==> src/rtl/spi_cmd_ctrl_if.sv <==
// spi_cmd_ctrl_if: SPI byte-stream and register-bank signals of spi_cmd_ctrl.
// slave modport is the command controller; master is the SPI core / bank side.
interface spi_cmd_ctrl_if;
    logic       ssel;
    logic       rx_valid;
    logic [7:0] rx_data;
    logic [7:0] tx_data;
    logic [7:0] reg_addr;
    logic [7:0] reg_wdata;
    logic       reg_wr;
    logic       reg_rd;
    logic [7:0] reg_rdata;
    logic       busy;
    logic       idle_flag;

    modport slave (
        input  ssel, rx_valid, rx_data, reg_rdata,
        output tx_data, reg_addr, reg_wdata, reg_wr, reg_rd, busy, idle_flag
    );

    modport master (
        output ssel, rx_valid, rx_data, reg_rdata,
        input  tx_data, reg_addr, reg_wdata, reg_wr, reg_rd, busy, idle_flag
    );
endinterface

==> src/rtl/spi_cmd_ctrl.sv <==
// spi_cmd_ctrl: parses 6-byte SD-style command frames from an SPI byte stream,
// executes register read/write and returns R1 (+ data byte on reads) after
// NCR_BYTES fill slots. Optional CRC7 frame check: define SPI_CMD_CRC_EN.
module spi_cmd_ctrl #(
    parameter int unsigned NCR_BYTES = 1
) (
    input  logic          clk,
    input  logic          rst,
    spi_cmd_ctrl_if.slave bus
);
    localparam int unsigned CNT_W = 3;

    localparam logic [2:0] S_IDLE  = 3'd0;
    localparam logic [2:0] S_ARG   = 3'd1;
    localparam logic [2:0] S_CRC   = 3'd2;
    localparam logic [2:0] S_EXEC1 = 3'd3;
    localparam logic [2:0] S_EXEC2 = 3'd4;
    localparam logic [2:0] S_NCR   = 3'd5;
    localparam logic [2:0] S_RESP  = 3'd6;
    localparam logic [2:0] S_DATA  = 3'd7;

    logic [2:0]       state_q, state_d;
    logic [CNT_W-1:0] cnt_q, cnt_d;
    logic [5:0]       idx_q, idx_d;
    logic [7:0]       arg_addr_q, arg_addr_d;
    logic [7:0]       arg_data_q, arg_data_d;
    logic [7:0]       r1_q, r1_d;
    logic             read_q, read_d;
    logic [7:0]       tx_q, tx_d;
    logic [7:0]       addr_q, addr_d;
    logic [7:0]       wdata_q, wdata_d;
    logic             wr_q, wr_d;
    logic             rd_q, rd_d;
    logic             busy_q, busy_d;
    logic             idle_q, idle_d;
    logic             rd_lat_q;
    logic [7:0]       rdata_q;
    logic             legal_c;
    logic             crc_ok_c;

`ifdef SPI_CMD_CRC_EN
    logic [6:0] crc_q, crc_d;
    logic [7:0] crc_byte_q, crc_byte_d;

    // CRC7 (x^7+x^3+1) advanced by one byte, MSB first
    function automatic logic [6:0] crc7_upd(input logic [6:0] c_in, input logic [7:0] d);
        logic [6:0] c;
        logic       fb;
        c = c_in;
        for (int i = 7; i >= 0; i--) begin
            fb = c[6] ^ d[i];
            c  = {c[5:0], 1'b0} ^ (fb ? 7'h09 : 7'h00);
        end
        return c;
    endfunction

    assign crc_ok_c = (crc_byte_q[7:1] == crc_q) && crc_byte_q[0];
`else
    assign crc_ok_c = 1'b1;
`endif

    // Frame sequencing, command decode and slot byte selection
    always_comb begin
        state_d    = state_q;
        cnt_d      = cnt_q;
        idx_d      = idx_q;
        arg_addr_d = arg_addr_q;
        arg_data_d = arg_data_q;
        r1_d       = r1_q;
        read_d     = read_q;
        tx_d       = tx_q;
        addr_d     = addr_q;
        wdata_d    = wdata_q;
        wr_d       = 1'b0;
        rd_d       = 1'b0;
        idle_d     = idle_q;
        legal_c    = (idx_q == 6'd0) || (idx_q == 6'd1) || (idx_q == 6'd17) || (idx_q == 6'd24);
`ifdef SPI_CMD_CRC_EN
        crc_d      = crc_q;
        crc_byte_d = crc_byte_q;
`endif
        if (bus.ssel) begin
            state_d = S_IDLE;
            tx_d    = 8'hFF;
        end else begin
            case (state_q)
                S_IDLE: begin
                    tx_d = 8'hFF;
                    if (bus.rx_valid && (bus.rx_data[7:6] == 2'b01)) begin
                        idx_d   = bus.rx_data[5:0];
                        cnt_d   = '0;
                        state_d = S_ARG;
`ifdef SPI_CMD_CRC_EN
                        crc_d   = crc7_upd(7'h00, bus.rx_data);
`endif
                    end
                end
                S_ARG: begin
                    if (bus.rx_valid) begin
                        if (cnt_q == CNT_W'(0)) arg_addr_d = bus.rx_data;
                        if (cnt_q == CNT_W'(3)) arg_data_d = bus.rx_data;
`ifdef SPI_CMD_CRC_EN
                        crc_d = crc7_upd(crc_q, bus.rx_data);
`endif
                        if (cnt_q == CNT_W'(3)) state_d = S_CRC;
                        else                    cnt_d   = cnt_q + CNT_W'(1);
                    end
                end
                S_CRC: begin
                    if (bus.rx_valid) begin
`ifdef SPI_CMD_CRC_EN
                        crc_byte_d = bus.rx_data;
`endif
                        state_d = S_EXEC1;
                    end
                end
                S_EXEC1: begin
                    read_d  = 1'b0;
                    state_d = S_EXEC2;
                    if (crc_ok_c) begin
                        case (idx_q)
                            6'd0:  idle_d = 1'b1;
                            6'd1:  idle_d = 1'b0;
                            6'd17: begin
                                rd_d   = 1'b1;
                                read_d = 1'b1;
                                addr_d = arg_addr_q;
                            end
                            6'd24: begin
                                wr_d    = 1'b1;
                                addr_d  = arg_addr_q;
                                wdata_d = arg_data_q;
                            end
                            default: ;
                        endcase
                    end
                end
                S_EXEC2: begin
                    r1_d    = {4'b0, ~crc_ok_c, crc_ok_c & ~legal_c, 1'b0, idle_q};
                    cnt_d   = '0;
                    state_d = S_NCR;
                end
                S_NCR: begin
                    if (bus.rx_valid) begin
                        if (cnt_q == CNT_W'(NCR_BYTES - 1)) begin
                            tx_d    = r1_q;
                            state_d = S_RESP;
                        end else begin
                            cnt_d = cnt_q + CNT_W'(1);
                        end
                    end
                end
                S_RESP: begin
                    if (bus.rx_valid) begin
                        if (read_q) begin
                            tx_d    = rdata_q;
                            state_d = S_DATA;
                        end else begin
                            tx_d    = 8'hFF;
                            state_d = S_IDLE;
                        end
                    end
                end
                S_DATA: begin
                    if (bus.rx_valid) begin
                        tx_d    = 8'hFF;
                        state_d = S_IDLE;
                    end
                end
                default: begin
                    tx_d    = 8'hFF;
                    state_d = S_IDLE;
                end
            endcase
        end
        busy_d = (state_d != S_IDLE);
    end

    // State and output registers
    always_ff @(posedge clk) begin
        if (rst) begin
            state_q    <= S_IDLE;
            cnt_q      <= '0;
            idx_q      <= '0;
            arg_addr_q <= '0;
            arg_data_q <= '0;
            r1_q       <= '0;
            read_q     <= 1'b0;
            tx_q       <= 8'hFF;
            addr_q     <= '0;
            wdata_q    <= '0;
            wr_q       <= 1'b0;
            rd_q       <= 1'b0;
            busy_q     <= 1'b0;
            idle_q     <= 1'b1;
`ifdef SPI_CMD_CRC_EN
            crc_q      <= '0;
            crc_byte_q <= '0;
`endif
        end else begin
            state_q    <= state_d;
            cnt_q      <= cnt_d;
            idx_q      <= idx_d;
            arg_addr_q <= arg_addr_d;
            arg_data_q <= arg_data_d;
            r1_q       <= r1_d;
            read_q     <= read_d;
            tx_q       <= tx_d;
            addr_q     <= addr_d;
            wdata_q    <= wdata_d;
            wr_q       <= wr_d;
            rd_q       <= rd_d;
            busy_q     <= busy_d;
            idle_q     <= idle_d;
`ifdef SPI_CMD_CRC_EN
            crc_q      <= crc_d;
            crc_byte_q <= crc_byte_d;
`endif
        end
    end

    // Capture read data the clock after the read strobe
    always_ff @(posedge clk) begin
        if (rst) begin
            rd_lat_q <= 1'b0;
            rdata_q  <= '0;
        end else begin
            rd_lat_q <= rd_q;
            if (rd_lat_q) rdata_q <= bus.reg_rdata;
        end
    end

    assign bus.tx_data   = tx_q;
    assign bus.reg_addr  = addr_q;
    assign bus.reg_wdata = wdata_q;
    assign bus.reg_wr    = wr_q;
    assign bus.reg_rd    = rd_q;
    assign bus.busy      = busy_q;
    assign bus.idle_flag = idle_q;
endmodule
==> src/flat_wrapper.sv <==
// flat-port wrapper written by rule: the top's interface ports become plain ports
module spi_cmd_ctrl_flat 
#(
    parameter int unsigned NCR_BYTES = 1
)
  (clk, rst, bus_ssel, bus_rx_valid, bus_rx_data, bus_reg_rdata, bus_tx_data, bus_reg_addr, bus_reg_wdata, bus_reg_wr, bus_reg_rd, bus_busy, bus_idle_flag);
  spi_cmd_ctrl_if bus_i ();
  input  logic clk;
  input  logic rst;
  input wire logic [$bits(bus_i.ssel)-1:0] bus_ssel;
  input wire logic [$bits(bus_i.rx_valid)-1:0] bus_rx_valid;
  input wire logic [$bits(bus_i.rx_data)-1:0] bus_rx_data;
  input wire logic [$bits(bus_i.reg_rdata)-1:0] bus_reg_rdata;
  output wire logic [$bits(bus_i.tx_data)-1:0] bus_tx_data;
  output wire logic [$bits(bus_i.reg_addr)-1:0] bus_reg_addr;
  output wire logic [$bits(bus_i.reg_wdata)-1:0] bus_reg_wdata;
  output wire logic [$bits(bus_i.reg_wr)-1:0] bus_reg_wr;
  output wire logic [$bits(bus_i.reg_rd)-1:0] bus_reg_rd;
  output wire logic [$bits(bus_i.busy)-1:0] bus_busy;
  output wire logic [$bits(bus_i.idle_flag)-1:0] bus_idle_flag;
  assign bus_i.ssel = bus_ssel;
  assign bus_i.rx_valid = bus_rx_valid;
  assign bus_i.rx_data = bus_rx_data;
  assign bus_i.reg_rdata = bus_reg_rdata;
  assign bus_tx_data = bus_i.tx_data;
  assign bus_reg_addr = bus_i.reg_addr;
  assign bus_reg_wdata = bus_i.reg_wdata;
  assign bus_reg_wr = bus_i.reg_wr;
  assign bus_reg_rd = bus_i.reg_rd;
  assign bus_busy = bus_i.busy;
  assign bus_idle_flag = bus_i.idle_flag;
  spi_cmd_ctrl #(.NCR_BYTES(NCR_BYTES)) u_core (.clk(clk), .rst(rst), .bus(bus_i));
endmodule
==> config.mk <==
export PLATFORM = asap7
export DESIGN_NAME = spi_cmd_ctrl_flat
export DESIGN_NICKNAME = d
export VERILOG_FILES = /design/src/rtl/spi_cmd_ctrl_if.sv /design/src/rtl/spi_cmd_ctrl.sv /design/src/flat_wrapper.sv
export SDC_FILE = /design/constraint.sdc
export NUM_CORES = 1
export LEC_CHECK = 0
export ABC_AREA = 1
export BUFFER_PORTS_ARGS = -buffer_cell BUFx2_ASAP7_75t_R
export CORE_ASPECT_RATIO = 1.25
export CORE_UTILIZATION = 53
export CORNER = BC
export CTS_BUF_LIST = BUFx16f_ASAP7_75t_R
export DETAILED_ROUTE_END_ITERATION = 8
export PLACE_DENSITY = 0.84
export SLEW_MARGIN = 10
export SYNTH_ARGS = -nofsm -noshare
export SYNTH_HDL_FRONTEND = slang
export SYNTH_SLANG_ARGS = --single-unit
==> constraint.sdc <==
# times in ps, capacitances in fF
create_clock -name clk -period 161 [get_ports clk]
set_input_delay 32.2 -clock clk [delete_from_list [all_inputs] [get_ports clk]]
set_output_delay 32.2 -clock clk [all_outputs]
set_load 1 [all_outputs]
# Word-level counts from Yosys, hierarchy flattened
# Cells that the tools add are included.
# totals
regBits	68
latch_bits	0
ram_bits	0
rom_bits	0
input_bits	20
output_inout_bits	28
n_memories	0
# op_classes
n_addsub	1
multipliers	0
n_div	0
magnitude_cmp	0
n_eq_ne	20
shift	0
n_mux	26
bitwise_logic	3
reduce_logical	24
# ops
cell	count
$mux W3	15
$mux W8	5
$pmux W8 S4	1
$pmux W3 S8	1
$eq A3 B3 Y1 const B	4
$eq A6 B5 Y1 const B	2
$ne A2 B2 Y1 const B	6
$pmux W3 S4	1
$reduce_and A3 Y1	4
$eq A3 B2 Y1 const B	3
$reduce_and A4 Y1	2
$reduce_bool A4 Y1	2
$reduce_and A7 Y1	1
$eq A6 B1 Y1 const B	1
$logic_not A3 Y1	2
$logic_not A6 Y1	1
$reduce_and A5 Y1	1
$ne A2 B1 Y1 const B	2
$reduce_and A2 Y1	2
$reduce_or A2 Y1	2
$add A3 B1 Y3 const B	1
$eq A3 B1 Y1 const B	1
$logic_or A1 B1 Y1	3
$not A1 Y1	3
other kinds (7)	8

# Logic depth before layout (Yosys ltp)
# Gate-level depths: netlist of run 1.
# depth
depth_word	6
depth_mapped	9
ltp_nobuf	8

# Worst setup path after synthesis of run 1
# No wires, ideal clock.
# synth_timing
path_type	flip-flop to flip-flop
from	register u_core.state_q[1]
to	register u_core.wdata_q[6], in the netlist u_core.bus.reg_wdata[6]
t_arrival_ps	167.3
required_ps	146.0
setup_slack_ps	-21.3
stages_incl_launch_ff	8
path_cell_list	DFFHQNx1 > BUFx12f > INVx11 > AND4x2 > NAND2x2 > BUFx12f > AOI21x1 > OA21x2
# synth_between
elab_chain_cells	2
# synth_lines
item	line_no	text
from (decl)	spi_cmd_ctrl.sv:22	logic [2:0] state_q, state_d;
from (signal assigned)	spi_cmd_ctrl.sv:201	state_q <= state_d;
$eq A3 B2 Y1	spi_cmd_ctrl.sv:86	case (state_q)
$reduce_and A3 Y1 (no source line)	-	
to (signal assigned)	spi_cmd_ctrl.sv:210	wdata_q <= wdata_d;
to (decl)	spi_cmd_ctrl.sv:31	logic [7:0] wdata_q, wdata_d;
# Every way passes these cells.
# A chain may end at the register's enable or synchronous reset.

# Final worst setup path of run 1
# layout_timing
from	register u_core.state_q[0]
to	register u_core.arg_addr_q[4]
# layout_between
elab_chain_cells	2
# layout_lines
item	line_no	text
$eq A3 B1 Y1	spi_cmd_ctrl.sv:86	
$reduce_and A4 Y1 (no source line)	-	
to (signal assigned)	spi_cmd_ctrl.sv:204	arg_addr_q <= arg_addr_d;
to (decl)	spi_cmd_ctrl.sv:25	logic [7:0] arg_addr_q, arg_addr_d;
# Every way passes these cells.

==> impl_metrics.ini, run 1 <==
[synthesis]
synth_area_um2 = 52.5
syn_inst = 417
syn-num-nets = 437
synth_cell_types = 30
ys_warn_count = 1
synth-seq-area-share_pct = 37.8
avgSynthCellArea_um2 = 0.126
synth-seq-cells = 68

[timing]
min_period_over_period_pct = 107
finalHoldViolCount = 0
period_needed_ps = 172
rsz0062_at_grt = yes
slew_headroom_pct = 84.6
skew_ps = 3.13
maxSlewViolCount = 0
max_freq_mhz = 5820
setup_viol = 43
setup_ws_ps = -10.8
worstMarginPinSlew_ps = 49.1

[outcome]
violations = setup timing
outcome = complete, but fails checks

[cells_and_area]
diodes = 0
layout-drive-gt1-share_pct = 42.8
syn2layout_area_growth_pct = 30.9
fill_cells = 419
finish.utilization_pct = 71.8
finalNetCount = 550
final_cell_mix = INVx1, DFFHQNx1, BUFx3
final_common_cell = INVx1
postLayoutCellArea_um2 = 68.7

[global_route]
overflow = 0
grt_pass1_wl_um = 1680
grt_max_degree = 17
grt_pass1_vias = 3696
track_usage_pct = 8.99

[critical_path]
path_class = flop to flop
arrival_ps = 203
endpoint_kind = flop
r2r_end = u_core.arg_addr_q[4]
cp_data_required_time_ps = 192
reg2reg_from = u_core.state_q[0]
path_max_fanout = 7
reg2reg_slack_ps = -11
ff2ff_path_depth = 8
startpoint_type = flop

[min_path]
whs_path_depth = 3
hold_end = u_core.idx_q[4]
hp-class = input port to flop
hp-start = bus_rx_data[4]

[drt]
finalWirelength_um = 1030
drt_iter0_markers = 35
wl_per_cell_um = 1.67
drtAntennaViolNets = 0
post_drt_via_cell_ratio = 6.03
drc_errors = 0
firstDrtPassIters = 3
vias = 3706

[pwr]
powerDensity_mw_per_mm2 = 23700
swShare_pct = 22.1
p_comb_share_pct = 6.9
clkPwrFrac_pct = 53.2
intPower_mw = 1.27
p_seq_share_pct = 40.0
p_leak_nw = 51.6
ir_worst_vdd_v = 0.0107
netSwitchingPower_uw = 360

[clock_tree]
htree_levels = 3
cts_tree = built
cts_max_path_buffers = 2
path_clk_slew_ps = 9
clock_sinks = 68
cts-root-buf = BUFx16f
numCtsBuffers = 9
clk_latency_ps = 37

[die]
die_h_um = 13.1
dieArea_um2 = 143
fp-row-count = 40
coreArea_um2 = 95.6
die_w_um = 10.9
pin_count = 48
start_util_pct = 54.8

[run]
drv_cap = 0

[placement]
pre_cts_ws_ps = -10.4
gp_congestion = 0.595
placed_cell_area_um2 = 61.7
io_buffers = 47
dpl.hpwl_um = 707
-- routing by layer --
layer  up-vias  routed length [um]  track usage [%]
M1        1528                   -                -
M2        1976                 339             16.5
M3         157                 589             20.9
M4          45                  56             2.22
M5           0                  41             3.55
M6           0                   0                0
M7           -                   0                0
-- per-stage QoR --
step	TNS, ps	cells	hold WS, ps	total power, mW
floorplan	-350	417	35.2	0.737
global placement	-208	582	38.1	0.768
detailed placement	-271	582	38.4	0.769
CTS	-121	612	8.53	1.63
global route	-451	615	9.17	1.66
finish	-252	615	11.1	1.63
-- synthesized netlist by cell type (all sizes together) --
cell    count  area share, %
BUF        22            5.3
AND4        1           0.22
AOI22       1           0.28
INV        84            7.6
DFFHQN     68             38
AO21        8            1.3
NOR3        3            1.2
AOI21      47             10
NOR2       31            5.5
OR2         2           0.33
AND2       11            1.8
OAI21      28            6.2
OR4         2           0.39
NAND2      54            9.7
NAND3      10            3.1
OA211       8            1.8
AND3        8            1.3
OA21       29            5.6
-- sequential cells by signal, summed over array words and instances (netlist names), 2 cells and up --
name	count
u_core.rdata_q	8
u_core.arg_addr_q	8
u_core.bus.reg_wdata	8
u_core.arg_data_q	8
u_core.state_q	3
u_core.bus.tx_data	8
u_core.r1_q	2
u_core.cnt_q	3
u_core.bus.reg_addr	8
u_core.idx_q	6
-- worst max path at each step --
stage,from,endpoint,slack (ps),cells after the start
floorplan,u_core.state_q[1],u_core.bus.reg_wdata[6],-20,7
global placement,u_core.idx_q[0],u_core.bus.reg_addr[1],-8,8
detailed placement,u_core.state_q[1],u_core.bus.reg_wdata[2],-10,6
CTS,u_core.state_q[0],u_core.bus.tx_data[0],-6,9
global route,u_core.state_q[0],u_core.arg_addr_q[1],-15,8
finish,u_core.state_q[0],u_core.arg_addr_q[4],-11,8
-- worst max-delay path: stages (launching register included) --
cell	delay [ps]
DFFHQNx1	38
BUFx6f	18
INVx6	7
NAND2x2	10
NOR2x2	13
NAND2x2	16
NOR2x2	20
BUFx3	22
OA21x2	17
-- power by group through the flow --
stage | sequential [mW] | combinational [mW] | clock, mW
after global routing | 0.649 | 0.116 | 0.890
after CTS | 0.651 | 0.108 | 0.870
after detailed placement | 0.666 | 0.103 | 0
after global placement | 0.666 | 0.102 | 0
after floorplan | 0.666 | 0.0706 | 0
final | 0.651 | 0.112 | 0.865
-- cell families (layout without fill, tap and decap cells) --
logic type	after synthesis	after routing	share of synthesized area, %
compound gates	121	121	25.7
buf+inv	106	222	13.0
flops	68	68	37.8
simple gates	122	124	23.5
-- timing repair --
action / CTS / global route
setup buffers: 10 / 3
gates resized for setup: 15 / 19
endpoints found under the setup margin: 41 / 55
gates cloned: 4 / 0
hold buffers: 0 / 0
pin swaps: 17 / 35
-- cell type report --
cell class / instances / area (um2) / area share, %
clock inverters: 6 / 0.350 / 0.509
well taps: 80 / 2.33 / 3.40
flip-flops and latches: 68 / 19.8 / 28.9
repair buffers: 122 / 11.3 / 16.4
inverters: 84 / 4.11 / 5.99
clock buffers: 10 / 3.21 / 4.67
multi-input cells: 245 / 27.6 / 40.2
Power figures use the tool's default switching activity.
==> inputs of run 2 (changes only) <==
--- a/config.mk
+++ b/config.mk
@@ -8,11 +8,11 @@
 export ABC_AREA = 1
 export BUFFER_PORTS_ARGS = -buffer_cell BUFx2_ASAP7_75t_R
 export CORE_ASPECT_RATIO = 1.25
-export CORE_UTILIZATION = 53
+export CORE_UTILIZATION = 54
 export CORNER = BC
-export CTS_BUF_LIST = BUFx16f_ASAP7_75t_R
+export CTS_BUF_LIST = BUFx2_ASAP7_75t_R
 export DETAILED_ROUTE_END_ITERATION = 8
-export PLACE_DENSITY = 0.84
+export PLACE_DENSITY = 0.85
 export SLEW_MARGIN = 10
 export SYNTH_ARGS = -nofsm -noshare
 export SYNTH_HDL_FRONTEND = slang
==> impl_metrics.ini, run 2 (synthesized netlist as in run 1, its figures left out) <==
[clock_tree]
numCtsBuffers = 9
cts-root-buf = BUFx2
htree_levels = 3
clk_latency_ps = 47
clock_sinks = 68
cts_max_path_buffers = 2
cts_tree = built
path_clk_slew_ps = 26

[outcome]
violations = setup timing
outcome = complete, but fails checks

[drt]
wl_per_cell_um = 1.55
dr_wl_m3_um = 539
firstDrtPassIters = 3
post_drt_via_cell_ratio = 5.86
finalWirelength_um = 974
drc_errors = 0
m4_length_um = 55
vias = 3690
wl_m2_um = 339
drt_iter0_markers = 73
drtAntennaViolNets = 0

[die]
fp-row-count = 40
pin_count = 48
die_h_um = 13.0
start_util_pct = 55.5
dieArea_um2 = 141
die_w_um = 10.8
coreArea_um2 = 94.5

[timing]
setup_viol = 44
rsz0062_at_grt = yes
setup_ws_ps = -12.1
min_period_over_period_pct = 108
worstMarginPinSlew_ps = 94.1
slew_headroom_pct = 70.6
hold_ws_ps = 1.65
maxSlewViolCount = 0
skew_ps = 3.57
period_needed_ps = 173
finalHoldViolCount = 0
max_freq_mhz = 5780

[cells_and_area]
final_common_cell = INVx1
diodes = 0
syn2layout_area_growth_pct = 27.5
layout-drive-gt1-share_pct = 44.5
stdcell_count = 630
finalNetCount = 566
postLayoutCellArea_um2 = 66.9
final_cell_mix = INVx1, DFFHQNx1, BUFx2

[min_path]
hp-class = input port to flop
hp-start = rst
hold_end = u_core.cnt_q[1]
whs_path_depth = 2

[critical_path]
path_max_fanout = 8
endpoint_kind = flop
r2r_end = u_core.bus.reg_wdata[1]
path_class = flop to flop
cp_data_required_time_ps = 208
startpoint_type = flop
reg2reg_from = u_core.state_q[0]
reg2reg_slack_ps = -12
ff2ff_path_depth = 6
arrival_ps = 220

[placement]
placed_cell_area_um2 = 61.7
dpl.cell_count = 582
io_buffers = 47
dpl.hpwl_um = 683
gp_congestion = 0.588

[global_route]
overflow = 0
track_usage_pct = 8.99
grt_pass1_vias = 3604
grt_max_degree = 18
grt_pass1_wl_um = 1590

[pwr]
ir_worst_vdd_v = 0.00486
powerDensity_mw_per_mm2 = 16200
p_leak_nw = 49.7

[run]
drv_cap = 0
run 2: changes by cell type in the layout (fill, tap and decap cells not counted), sizes merged:
cell,delta
NAND2,+1
BUF,+14
run 2: metrics by stage:
stage / total power [mW] / setup slack [ps] / util, % / setup TNS [ps]
final: 1.08 / -12.1 / 70.8 / -303
after global routing: 1.11 / -13.8 / 70.8 / -470
after CTS: 1.08 / -9.49 / 69.4 / -209
after detailed placement: 0.768 / -17.1 / 65.3 / -286
after global placement: 0.767 / -13.7 / 65.3 / -207
after floorplan: 0.737 / -19.6 / - / -350
run 2: final cells by class:
type                            instances  area (um2)
Fill cell                             440        27.6
Multi-Input combinational cell        246        27.3
Sequential cell                        68        19.8
Timing Repair Buffer                  137        12.3
Inverter                               84        4.13
Tap cell                               80        2.33
Clock buffer                            9       0.656
Clock inverter                          6       0.408
run 2: report_power, final:
part | internal [mW] | switching (mW)
logic | 0.0501 | 0.0659
registers | 0.637 | 0.00267
clock network | 0.0913 | 0.237
run 2: how the worst max path moves through the flow:
stage                            from                 endpoint  slack, ps  cells past startpoint
floorplan           u_core.state_q[1]  u_core.bus.reg_wdata[6]        -20                      7
global placement    u_core.state_q[1]    u_core.bus.tx_data[0]        -14                      9
detailed placement  u_core.state_q[1]    u_core.bus.tx_data[0]        -17                      9
CTS                 u_core.state_q[1]  u_core.bus.reg_wdata[1]         -9                      6
global route        u_core.state_q[1]  u_core.bus.reg_wdata[1]        -14                      6
finish              u_core.state_q[0]  u_core.bus.reg_wdata[1]        -12                      6
run 2: timing repair:
item / in CTS / in global routing
gates cloned: 3 / 1
resized for setup: 17 / 11
setup buffers: 12 / 8
pin swaps: 38 / 29
hold buffers: 6 / 5
hold endpoints to repair: 6 / 5
setup endpoints to repair: 36 / 55
run 2: per-layer routing:
| layer | track usage [%] | share of wire (%) |
|---|---|---|
| M2 | 17.3 | 35 |
| M7 | 0 | 0 |
| M6 | 0 | 0 |
| M3 | 20.3 | 55 |
| M4 | 2.73 | 5.6 |
| M5 | 3.06 | 4.1 |
run 2: critical path: stages, from the launching register on:
cell and delay (ps):
DFFHQNx1 41, BUFx6f 19, INVx6 7, AND4x2 42
NAND2x2 20, BUFx3 21, OA21x2 17
